### src/rtl/fetch_bus_if.sv
// ---------------------------------------------------------------------------
// fetch_bus_if
//
// Instruction-fetch bus interface. It sits between the program counter and
// the IF pipeline register. Each fetch request goes one of two ways:
//   - a zero-wait read from the scratch-pad memory (SPM), when the top three
//     address bits select the SPM region, or
//   - an arbitrated transaction on the shared external bus:
//     request, then grant, then a one-cycle address strobe, then ready.
// While a bus word is outstanding, busy stalls the pipeline. A word that
// completes while the pipeline is stalled is parked in rd_buf_q. This lets
// the IF register capture it exactly once when the stall lifts.
//
// Ports
//   clk          clock
//   reset        asynchronous reset, active low
//   stall        pipeline stall
//   flush        pipeline flush (suppresses new accesses while in IDLE)
//   busy         access pending, stalls the pipeline
//   addr         fetch word address
//   as_          access strobe, active low
//   rw           1 = read, 0 = write
//   wr_data      write data
//   rd_data      instruction word to the IF register
//   spm_rd_data  SPM read data
//   spm_addr     SPM word address (low SPM_ADDR_W bits of addr)
//   spm_as_      SPM strobe, active low, combinational
//   spm_rw       SPM read/write
//   spm_wr_data  SPM write data
//   bus_req_     bus request, active low, registered
//   bus_grnt_    bus grant, active low
//   bus_addr     bus address, registered
//   bus_as_      bus address strobe, active low, registered
//   bus_rw       bus read/write, registered
//   bus_wr_data  bus write data, registered
//   bus_rd_data  bus read data
//   bus_rdy_     bus ready, active low
// ---------------------------------------------------------------------------
module fetch_bus_if #(
    parameter int         ADDR_W     = 30,
    parameter int         DATA_W     = 32,
    parameter int         SPM_ADDR_W = 12,
    parameter logic [2:0] SPM_REGION = 3'b011
) (
    input  logic                  clk,
    input  logic                  reset,
    input  logic                  stall,
    input  logic                  flush,
    output logic                  busy,
    input  logic [ADDR_W-1:0]     addr,
    input  logic                  as_,
    input  logic                  rw,
    input  logic [DATA_W-1:0]     wr_data,
    output logic [DATA_W-1:0]     rd_data,
    input  logic [DATA_W-1:0]     spm_rd_data,
    output logic [SPM_ADDR_W-1:0] spm_addr,
    output logic                  spm_as_,
    output logic                  spm_rw,
    output logic [DATA_W-1:0]     spm_wr_data,
    output logic                  bus_req_,
    input  logic                  bus_grnt_,
    output logic [ADDR_W-1:0]     bus_addr,
    output logic                  bus_as_,
    output logic                  bus_rw,
    output logic [DATA_W-1:0]     bus_wr_data,
    input  logic [DATA_W-1:0]     bus_rd_data,
    input  logic                  bus_rdy_
);

    typedef enum logic [1:0] {
        IDLE   = 2'd0,
        REQ    = 2'd1,
        ACCESS = 2'd2,
        STALL  = 2'd3
    } state_e;

    state_e              state_q,       state_d;
    logic                bus_req_q,     bus_req_d;
    logic                bus_as_q,      bus_as_d;
    logic                bus_rw_q,      bus_rw_d;
    logic [ADDR_W-1:0]   bus_addr_q,    bus_addr_d;
    logic [DATA_W-1:0]   bus_wr_data_q, bus_wr_data_d;
    logic [DATA_W-1:0]   rd_buf_q,      rd_buf_d;

    logic                request;
    logic                spm_hit;

    // A flush turns the current fetch slot into a NOP, so it masks the strobe.
    assign request = ~as_ & ~flush;
    assign spm_hit = (addr[ADDR_W-1 -: 3] == SPM_REGION);

    // The SPM address and data paths are plain wires. Only the strobe is
    // qualified, and that happens in the FSM below.
    assign spm_addr    = addr[SPM_ADDR_W-1:0];
    assign spm_rw      = rw;
    assign spm_wr_data = wr_data;

    assign bus_req_    = bus_req_q;
    assign bus_as_     = bus_as_q;
    assign bus_rw      = bus_rw_q;
    assign bus_addr    = bus_addr_q;
    assign bus_wr_data = bus_wr_data_q;

    // State and bus-side registers. An asynchronous reset drops any
    // handshake in flight and releases the bus immediately.
    always_ff @(posedge clk or negedge reset) begin
        if (!reset) begin
            state_q       <= IDLE;
            bus_req_q     <= 1'b1;
            bus_as_q      <= 1'b1;
            bus_rw_q      <= 1'b1;
            bus_addr_q    <= '0;
            bus_wr_data_q <= '0;
            rd_buf_q      <= '0;
        end else begin
            state_q       <= state_d;
            bus_req_q     <= bus_req_d;
            bus_as_q      <= bus_as_d;
            bus_rw_q      <= bus_rw_d;
            bus_addr_q    <= bus_addr_d;
            bus_wr_data_q <= bus_wr_data_d;
            rd_buf_q      <= rd_buf_d;
        end
    end

    // Next-state and output logic. rd_data is 0 in every slot that carries
    // no valid word. The IF register therefore sees a NOP on flushes and on
    // idle cycles.
    always_comb begin
        state_d       = state_q;
        bus_req_d     = bus_req_q;
        bus_as_d      = bus_as_q;
        bus_rw_d      = bus_rw_q;
        bus_addr_d    = bus_addr_q;
        bus_wr_data_d = bus_wr_data_q;
        rd_buf_d      = rd_buf_q;
        busy          = 1'b0;
        rd_data       = '0;
        spm_as_       = 1'b1;

        unique case (state_q)
            IDLE: begin
                if (request) begin
                    if (spm_hit) begin
                        spm_as_ = 1'b0;
                        rd_data = spm_rd_data;
                    end else begin
                        busy          = 1'b1;
                        bus_req_d     = 1'b0;
                        bus_addr_d    = addr;
                        bus_rw_d      = rw;
                        bus_wr_data_d = wr_data;
                        state_d       = REQ;
                    end
                end
            end

            REQ: begin
                busy = 1'b1;
                if (!bus_grnt_) begin
                    bus_as_d = 1'b0;
                    state_d  = ACCESS;
                end
            end

            ACCESS: begin
                // The strobe was asserted on entry. Releasing it here
                // unconditionally keeps it exactly one cycle wide, however
                // long the slave takes to answer.
                bus_as_d = 1'b1;
                if (bus_rdy_) begin
                    busy = 1'b1;
                end else begin
                    rd_data   = bus_rd_data;
                    rd_buf_d  = bus_rd_data;
                    bus_req_d = 1'b1;
                    state_d   = stall ? STALL : IDLE;
                end
            end

            STALL: begin
                rd_data = rd_buf_q;
                if (!stall) begin
                    state_d = IDLE;
                end
            end

            default: begin
                state_d = IDLE;
            end
        endcase
    end

endmodule

### config.mk
export PLATFORM = ihp-sg13g2
export DESIGN_NAME = fetch_bus_if
export DESIGN_NICKNAME = d
export VERILOG_FILES = /design/src/rtl/fetch_bus_if.sv
export SDC_FILE = /design/constraint.sdc
export NUM_CORES = 1
export LEC_CHECK = 0
export BUFFER_PORTS_ARGS = -buffer_cell sg13g2_buf_4
export CAP_MARGIN = 20
export CORE_MARGIN = 20
export CORE_UTILIZATION = 52
export CTS_BUF_LIST = sg13g2_buf_4 sg13g2_buf_8
export DETAILED_ROUTE_END_ITERATION = 16
export GPL_ROUTABILITY_DRIVEN = 0
export GPL_TIMING_DRIVEN = 0
export PLACE_DENSITY = 0.9
export SYNTH_ARGS = -nofsm -noshare
export SYNTH_HDL_FRONTEND = slang
export SYNTH_SLANG_ARGS = --single-unit
### constraint.sdc
create_clock -name clk -period 2.2 [get_ports clk]
set_input_delay 0.11 -clock clk [delete_from_list [all_inputs] [get_ports clk]]
set_output_delay 0.11 -clock clk [all_outputs]
set_load 0.005 [all_outputs]
==> reports/results.ini, run 1 <==
[power]
peakVddDrop_v = 0.0114
power.leakage_uw = 0.281
pwr_density_cell_nw_per_um2 = 539

[global_routing]
grt.total_usage = 0.163
gr-total-overflow = 0
grt_pass1_vias = 5582
grt_pass1_wl_mm = 50.0
antenna_found_initial = 0
grt_max_degree = 17

[sta]
fmax_mhz = 463
drv_fanout = 1
fin_crit_ps = 2160
drv_slew = 0
final-hold-violation-count = 0
setup_slack_ps = 41.5
period_share = 0.981
setup_violations = 0
tightestPinTransition_ps = 285
skew_ps = 7.95
max-slew-margin-rel = 0.886

[drt]
avgRoutedWirePerCell_um = 43.8
wl_mm = 38.4
wl_metal2_mm = 18.4
drt_iter0_drc = 544
viasPerCell = 6.70
wl_metal3_mm = 15.6
first_pass_iters = 5
dr_total_vias = 5870
dr_wl_metal4_mm = 4.28
antenna_left = 0
drc = 0

[clock_tree]
clk-insertion-delay-late_ps = 350
clock_sinks = 99
post-cts-setup-buffers = 0
clk_pin_slew_ps = 40
htreeDepth = 4
root_buffer = buf_4
cts_made_buffers = 17
cts_tree = done
cts.path.max_buffers = 2

[finish]
drive_above_1_share = 0.353
fin_area_um2 = 15100
antennaDiodeCount = 0
num-nets-final = 999
syn_to_final_growth_pct = 73.2
fillers = 263
fin_util = 0.938

[synth]
synthSimpleGateAreaFrac = 0.0695
synth_seq_cells = 99
synth.most_common_cell = dfrbpq_1
ys_top_cells_by_area = dfrbpq_1 56%, mux2_1 19%, buf_1 5.2%, or3_1 4.7%, a22oi_1 4.0%
synth_top_area_share = 0.556
ys_seq_area_frac = 0.556
yosys-top-cells-count = 99 x dfrbpq_1, 93 x mux2_1, 63 x buf_1
yosysTopAreaCell = dfrbpq_1
synth_xor_area_frac = 0
syn_area_per_cell_um2 = 20.4
ys_types = 22
syn-num-nets = 562
synthMuxAreaShare = 0.193
postSynthCellCount = 428
synth_compound_area_frac = 0.0791
synth_comb_area_leader = multiplexers
synth_flop_cell = dfrbpq_1
synth_area_um2 = 8730
yosys_warnings = 1

[floorplanning]
num_rows = 33
dieArea_um2 = 28700
core_um2 = 16100
die_w_um = 170
num_io_pins = 278
nWellTaps = 0
start_util = 0.542
dieHeight_um = 170

[status]
violations = fanout limit
status = finished, violations left

[place]
dpl.hpwl_mm = 21.8
place_area_um2 = 13100
portBuffers = 277
pre_cts_slack_ps = 434

[worst_hold_path]
hp-class = in2reg

[run]
maxCapViolCount = 0

[setup_path]
cp_data_arrival_time_ps = 2050
start_kind = flop
path_max_fanout = 8
cp-end-kind = primary output
crit_type = reg2out
required_ps = 2090

==> state kept, by name, summed over array words and instances, names as in the netlist <==
register     count
bus_as_          1
bus_req_         1
bus_addr        30
state_q          2
bus_wr_data     32
rd_buf_q        32
bus_rw           1
==> routing by layer <==
| metal | track usage | vias up | share of wire |
|---|---|---|---|
| Metal1 | - | 2409 | - |
| Metal2 | 0.423 | 2913 | 0.48 |
| Metal3 | 0.233 | 532 | 0.41 |
| Metal4 | 0.0233 | 16 | 0.11 |
| Metal5 | 0 | - | 0.0022 |
==> placed cells by master, fill, tap and decap left out, types with 3 or more instances in the layout <==
master / instances
nor2_1: 6
buf_4: 280
nor3_1: 3
a22oi_1: 32
mux2_1: 93
inv_1: 52
dlygate4sd3_1: 97
buf_2: 5
or3_1: 32
o21ai_1: 34
buf_8: 23
nand2b_1: 3
dfrbpq_1: 99
buf_1: 105
==> worst max-delay path, stage by stage, from the launching register on <==
cell and delay [ps]:
dfrbpq_1 200, buf_8 80, buf_1 160, or4_1 250, buf_4 90, buf_1 160, buf_1 160, buf_1 170
or3_1 190, o21ai_1 90, buf_4 150
==> final cells by class <==
type,instances,area (um2),share of cell area
Clock buffer,17,392,0.0259
Inverter,39,212,0.0140
Buffer,75,679,0.0449
Multi-Input combinational cell,215,2980,0.197
Clock inverter,13,70.8,0.00468
Timing Repair Buffer,418,5930,0.392
Sequential cell,99,4850,0.321
==> worst paths after layout <==
kind                                               endpoint  depth (start not counted)  slack (ps)                     start
worst max-delay path                            rd_data[27]                         10          40    state_q[1]$_DFFE_PN0P_
worst min-delay path                 state_q[1]$_DFFE_PN0P_                          4         130                  bus_rdy_
worst max register to register  bus_wr_data[20]$_DFFE_PN0P_                         10         360    state_q[1]$_DFFE_PN0P_
worst min register to register     bus_addr[27]$_DFFE_PN0P_                          2         320  bus_addr[27]$_DFFE_PN0P_
max in group asynchronous          bus_addr[17]$_DFFE_PN0P_                          4        1430                     reset
min in group asynchronous          bus_addr[18]$_DFFE_PN0P_                          2         150                     reset
==> logic make-up after synthesis <==
logic type	after synthesis
buf+inv	114
compound gates	69
mux	93
flops	99
simple gates	53
==> timing repair <==
action / CTS / global route
endpoints found under the setup margin: 0 / 1
endpoints found under the hold margin: 97 / 1
resized for setup: 0 / 2
hold buffers: 96 / 1
==> power breakdown <==
part	switching [uW]	internal (uW)	total, uW
sequential	433	3660	4090
combinational	1250	1690	2940
clock	542	569	1110
total	2220	5920	8150
==> stage by stage <==
| step | hold WS (ps) | power, uW | std cells | setup TNS [ps] |
|---|---|---|---|---|
| after floorplan | 207 | 4970 | 428 | 0 |
| final | 128 | 8150 | 876 | 0 |
| after detailed placement | 282 | 6550 | 749 | 0 |
| after global routing | 97.4 | 8370 | 876 | -52.0 |
| after CTS | 4.26 | 7710 | 875 | 0 |
| after global placement | 280 | 6390 | 705 | 0 |
No activity file was read; power rests on OpenSTA's default activity.
==> run 2: changes to the inputs <==
ABC_AREA = 1   (was unset)
PLACE_DENSITY = 0.95   (was 0.9)
==> run 2 against run 1 <==
Effect of this change: the run still ends with fanout limit unresolved; first-iteration DRC count decreased by 47%; die area decreased by 0.32%; clock skew is 1.3 ps lower; core utilization is 0.27 points lower; clock power decreased by 5%; cell area fell by 0.66%; final cell count grew 4.3%; sequential power about the same; synthesized cell count increased by 11%; non-clock buffer count shrank 17; critical path type unchanged.
==> reports/results.ini, run 2 <==
[synth]
synth_seq_cells = 99  ; unchanged
yosysTopAreaCell = dfrbpq_1
yosys-top-cells-count = 111 x nand2_1, 99 x dfrbpq_1, 61 x mux2_1
syn_area_per_cell_um2 = 18.4  ; -9.9%
yosys_warnings = 1  ; unchanged
synth_flop_cell = dfrbpq_1
postSynthCellCount = 473  ; +11%
syn-num-nets = 607  ; +8.0%
synth.most_common_cell = nand2_1
ys_seq_area_frac = 0.558  ; +0.00224
synth_top_area_share = 0.558  ; +0.00224
synth_area_um2 = 8690  ; -0.42%
ys_top_cells_by_area = dfrbpq_1 56%, mux2_1 13%, nand2_1 9.3%, buf_1 4.0%, nand3_1 4.0%
ys_types = 16  ; -27%

[clock_tree]
clk_pin_slew_ps = 40  ; about the same
clk-insertion-delay-late_ps = 340  ; about the same
hold_buffers = 96  ; unchanged
cts_tree = done
cts_resized = 0  ; unchanged
post-cts-setup-buffers = 0  ; unchanged
root_buffer = buf_4
cts.path.max_buffers = 2  ; unchanged
clock_sinks = 99  ; unchanged
htreeDepth = 4  ; unchanged
cts_made_buffers = 17  ; unchanged

[finish]
most-common-layout-cells = 281 x buf_4, 111 x nand2_1, 99 x dfrbpq_1
final_common_cell = buf_4
syn_to_final_growth_pct = 72.8
drive_above_1_share = 0.347  ; -0.00591
fillers = 285  ; +8.4%
seq_area_um2 = 4850  ; unchanged
finalNonFillerCells = 914  ; +4.3%
fin_util = 0.936  ; -0.00272
multi_input_area_um2 = 2740  ; -8.2%
num-nets-final = 1037  ; +3.8%
antennaDiodeCount = 0  ; unchanged

[status]
violations = fanout limit
status = finished, violations left

[drt]
viasPerCell = 5.92  ; -12%
drc = 0  ; unchanged
dr_wl_metal4_mm = 2.37  ; -45%
wl_metal2_mm = 16.5  ; -10%
drt_iter0_drc = 291  ; -47%
wl_metal3_mm = 15.1  ; -3.5%
wl_mm = 34.0  ; -11%
avgRoutedWirePerCell_um = 37.2  ; -15%
antenna_left = 0  ; unchanged
dr_total_vias = 5409  ; -7.9%
first_pass_iters = 4  ; -1

[setup_path]
critPathTopFamily = buffers and inverters
required_ps = 2090  ; about the same
critPathMaxStageDelay_ps = 220  ; -30 ps
start_kind = flop
path_buf_inv = 6  ; -1
path_max_fanout = 8  ; unchanged
cp_slowest_cell = dfrbpq_1
crit_type = reg2out
cp_data_arrival_time_ps = 1870  ; -180 ps
path_cells = inv_2 > nand2_1 > nor2_2 > buf_8 > buf_1 > buf_8 > buf_1 > nand2_1 > nand3_1 > buf_4
cp-end-kind = primary output

[power]
pwr_density_cell_nw_per_um2 = 517  ; -4.0%
power_frac_seq = 0.524  ; +0.022
netSwitchingPower_uw = 1970  ; -11%
p_int_uw = 5800  ; -2.2%
clkPwrFrac = 0.136  ; about the same
power.leakage_uw = 0.285  ; +1.8%
peakVddDrop_v = 0.00600  ; -47%
swShare = 0.254  ; -0.0189
combPwrFrac = 0.339  ; -0.022

[sta]
setup_violations = 0  ; unchanged
final-hold-violation-count = 0  ; unchanged
tightestPinTransition_ps = 472  ; +186 ps
skew_ps = 6.69  ; -1.26 ps
fin_crit_ps = 1980  ; -174 ps
rsz0062_at_grt = no
timing.setup.tns_ps = 0  ; unchanged
holdWs_ps = 32.0  ; -96.2 ps
period_share = 0.902  ; -0.0791
drv_slew = 0  ; unchanged
drv_fanout = 1  ; unchanged
max-slew-margin-rel = 0.812  ; -0.0743
fmax_mhz = 504  ; +8.8%

[run]
maxCapViolCount = 0  ; unchanged

[floorplanning]
start_util = 0.541  ; about the same
core_um2 = 16000  ; -0.37%
num_rows = 33  ; unchanged
nWellTaps = 0  ; unchanged
dieArea_um2 = 28700  ; -0.32%
num_io_pins = 278  ; unchanged
dieHeight_um = 169  ; -0.16%
die_w_um = 169  ; -0.16%

[global_routing]
grt_pass1_wl_mm = 48.3  ; -3.5%
grt.total_usage = 0.159  ; -0.00425
antenna_found_initial = 0  ; unchanged
grt_max_degree = 17  ; unchanged
gr-total-overflow = 0  ; unchanged
grt_pass1_vias = 5626  ; +0.79%

[worst_hold_path]
hp-class = in2reg

[place]
dpl.hpwl_mm = 22.9  ; +5.0%
portBuffers = 277  ; unchanged
place_inst = 788  ; +5.2%

run 2: final timing paths:
path                       cells after the start                           to  slack, ps                    from
setup reg to reg                               8     bus_addr[24]$_DFFE_PN0P_        440  state_q[1]$_DFFE_PN0P_
max in group asynchronous                      4   bus_wr_data[4]$_DFFE_PN0P_       1520                   reset
hold reg to reg                                2          bus_as_$_DFFE_PN1P_        290     bus_as_$_DFFE_PN1P_
setup / recovery                              10                   rd_data[5]        220  state_q[0]$_DFFE_PN0P_
min in group asynchronous                      3  bus_wr_data[20]$_DFFE_PN0P_        300                   reset
hold / removal                                 3       state_q[0]$_DFFE_PN0P_         30                   stall
run 2: kinds of logic after synthesis:
logic type             Yosys count  share of synthesized area
buffers and inverters          110                      0.127
AO/OA/AOI/OAI                   38                     0.0397
AND/OR/NAND/NOR                165                      0.148
flip-flops                      99                      0.558
multiplexers                    61                      0.127
run 2: area by class of cell:
| class | instances | area share |
|---|---|---|
| inverter | 45 | 0.0164 |
| buffer | 65 | 0.0568 |
| clock buffer | 17 | 0.0261 |
| timing repair buffer | 411 | 0.391 |
| multi-input combinational | 264 | 0.182 |
| sequential | 99 | 0.323 |
| clock inverter | 13 | 0.00471 |
run 2: per-layer routing:
layer	up-vias	share of wire	GRT usage
Metal1	2432	-	-
Metal2	2664	0.49	0.403
Metal3	309	0.44	0.239
Metal4	4	0.070	0.0150
Metal5	-	0.0012	0
run 2: metrics by stage:
stage	instance area, um2	total power [uW]	worst slack [ps]
2_1_floorplan	8690	4840	1290
3_3_place_gp	12700	6220	1160
3_5_place_dp	13000	6420	511
4_1_cts	15000	7570	229
5_1_grt	15000	8040	20.1
6_report	15000	7770	216
run 2: power groups by stage:
stage	logic, uW	registers [uW]	clock network (uW)
detailed placement	2420	4000	0
global placement	2260	3960	0
finish	2640	4070	1060
floorplan	934	3910	0
global route	2800	4120	1120
CTS	2540	4000	1040
run 2: worst reg2reg max path, delay by kind of cell, from the launching register on:
kind,cells,stage delay (ps)
buffers and inverters,4,890
multiplexers,1,240
AND/OR/NAND/NOR,3,280
flip-flops,1,230
==> run 3: changes to the inputs <==
CORE_MARGIN = unset   (was 20)
==> run 3 against run 2 <==
Effect of this change: the run still ends with fanout limit unresolved; critical path type unchanged; non-clock buffer count unchanged; register-to-register slack about the same; largest power group unchanged; first-iteration DRC count up 70%; highest routed layer unchanged; count of clock-buffer cells in the layout unchanged.
==> reports/results.ini, run 3 (same netlist as run 2, synthesis figures left out) <==
[status]
status = finished, violations left
violations = fanout limit

[power]
peakVddDrop_v = 0.00955  ; +59%
power.leakage_uw = 0.284  ; -0.52%
pwr_density_cell_nw_per_um2 = 518  ; +0.15%

[setup_path]
cp-startpoint = state_q[0]$_DFFE_PN0P_
critical_path_depth = 10  ; unchanged
cp-end-kind = primary output
cp_slowest_cell = dfrbpq_1
crit_type = reg2out
r2r_slack_ps = 440  ; about the same
start_kind = flop
path_max_fanout = 8  ; unchanged
cp_data_arrival_time_ps = 1890  ; +20 ps
worstReg2RegStart = state_q[1]$_DFFE_PN0P_
critPathMaxStageDelay_ps = 220  ; about the same
path_buf_inv = 6  ; unchanged
path_cells = inv_2 > nand2_1 > nor2_2 > buf_8 > buf_2 > buf_8 > buf_1 > nand2_1 > nand3_1 > buf_4
rr_endpoint = bus_wr_data[17]$_DFFE_PN0P_
r2r_cells = 8  ; unchanged
required_ps = 2090  ; about the same
crit_end = rd_data[30]
critPathTopFamily = buffers and inverters

[floorplanning]
start_util = 0.541  ; unchanged
dieArea_um2 = 27000  ; -5.8%
die_w_um = 164  ; -3.0%
dieHeight_um = 164  ; -3.0%
core_um2 = 16000  ; unchanged
nWellTaps = 0  ; unchanged
num_rows = 33  ; unchanged
num_io_pins = 278  ; unchanged

[clock_tree]
htreeDepth = 4  ; unchanged
clk-insertion-delay-late_ps = 340  ; about the same
clock_sinks = 99  ; unchanged
cts_made_buffers = 17  ; unchanged
clk_pin_slew_ps = 40  ; about the same
root_buffer = buf_4
post-cts-setup-buffers = 0  ; unchanged
cts.path.max_buffers = 2  ; unchanged
cts_tree = done

[finish]
antennaDiodeCount = 0  ; unchanged
drive_above_1_share = 0.348  ; +0.00109
num-nets-final = 1037  ; unchanged
final_common_cell = buf_4
fin_util = 0.936  ; about the same
syn_to_final_growth_pct = 72.8  ; about the same
most-common-layout-cells = 281 x buf_4, 111 x nand2_1, 99 x dfrbpq_1
fin_area_um2 = 15000  ; about the same

[drt]
drt_iter0_drc = 494  ; +70%
first_pass_iters = 5  ; +1
dr_total_vias = 5653  ; +4.5%
avgRoutedWirePerCell_um = 37.8  ; +1.7%
antenna_left = 0  ; unchanged
viasPerCell = 6.18  ; +4.5%
drc = 0  ; unchanged
wl_mm = 34.6  ; +1.7%

[place]
dpl.hpwl_mm = 21.7  ; -5.1%
place_area_um2 = 13000  ; unchanged
portBuffers = 277  ; unchanged
pre_cts_slack_ps = 503  ; -8.34 ps

[sta]
setup_violations = 0  ; unchanged
timing.setup.tns_ps = 0  ; unchanged
skew_ps = 5.40  ; -1.29 ps
drv_slew = 0  ; unchanged
fmax_mhz = 501  ; -0.66%
rsz0062_at_grt = no
max-slew-margin-rel = 0.814  ; +0.00204
fin_crit_ps = 2000  ; +13.2 ps
setup_slack_ps = 202  ; -13.2 ps
final-hold-violation-count = 0  ; unchanged
period_share = 0.908  ; +0.00599
drv_fanout = 1  ; unchanged
tightestPinTransition_ps = 467  ; -5.11 ps

[global_routing]
gr-total-overflow = 0  ; unchanged
grt.total_usage = 0.174  ; +0.0145
use_metal2 = 0.455  ; +0.0519
grt_pass1_wl_mm = 49.5  ; +2.5%
grt_pass1_vias = 5708  ; +1.5%
antenna_found_initial = 0  ; unchanged
grt_util_metal4 = 0.0312  ; +0.0161
use_metal3 = 0.236  ; -0.00371
grt_max_degree = 17  ; unchanged
top_usage_layer = Metal2

[run]
maxCapViolCount = 0  ; unchanged

[worst_hold_path]
hp-class = in2reg

-- run 3: how the worst min path moves through the flow --
stage	endpoint	startpoint	cells past startpoint
6_report	state_q[0]$_DFFE_PN0P_	stall	3
2_1_floorplan	bus_rw$_DFFE_PN1P_	rw	1
3_5_place_dp	bus_rw$_DFFE_PN1P_	rw	2
3_3_place_gp	bus_rw$_DFFE_PN1P_	rw	2
5_1_grt	state_q[0]$_DFFE_PN0P_	stall	3
4_1_cts	state_q[0]$_DFFE_PN0P_	stall	3
-- run 3: worst reg2reg max path, stage by stage (launching register included) --
cell and delay, ps:
dfrbpq_1 230, nor2_2 110, nand2_2 90, nor2_2 70
buf_8 100, buf_1 380, buf_16 180, buf_1 240
mux2_1 240
-- run 3: per-stage QoR --
| step | total power [uW] | hold WS (ps) | instances |
|---|---|---|---|
| floorplan | 4840 | 182 | 473 |
| global placement | 6210 | 264 | 750 |
| detailed placement | 6390 | 272 | 788 |
| CTS | 7540 | 5.49 | 914 |
| global route | 8070 | 3.65 | 914 |
| finish | 7780 | 19.3 | 914 |
-- run 3: layout make-up --
| type | instances | area [um2] |
|---|---|---|
| multi-input combinational | 264 | 2740 |
| fill | 282 | 1030 |
| clock buffer | 17 | 392 |
| sequential | 99 | 4850 |
| buffer | 65 | 853 |
| clock inverter | 13 | 70.8 |
| inverter | 45 | 247 |
| timing repair buffer | 411 | 5870 |
-- run 3: repair_timing --
action	in CTS	in global routing
hold buffers	96	0
endpoints found under the setup margin	0	4
gates resized for setup	0	1
hold endpoints to repair	96	0
-- run 3: routing by layer --
layer,vias to the layer above,wire (um)
Metal1,2438,-
Metal2,2756,17200
Metal3,454,13800
Metal4,5,3500
Metal5,-,73
-- run 3: power breakdown --
part / switching [uW] / total (uW) / internal, uW
logic: 1070 / 2650 / 1580
clock network: 501 / 1070 / 567
registers: 419 / 4070 / 3650
total: 1990 / 7780 / 5800
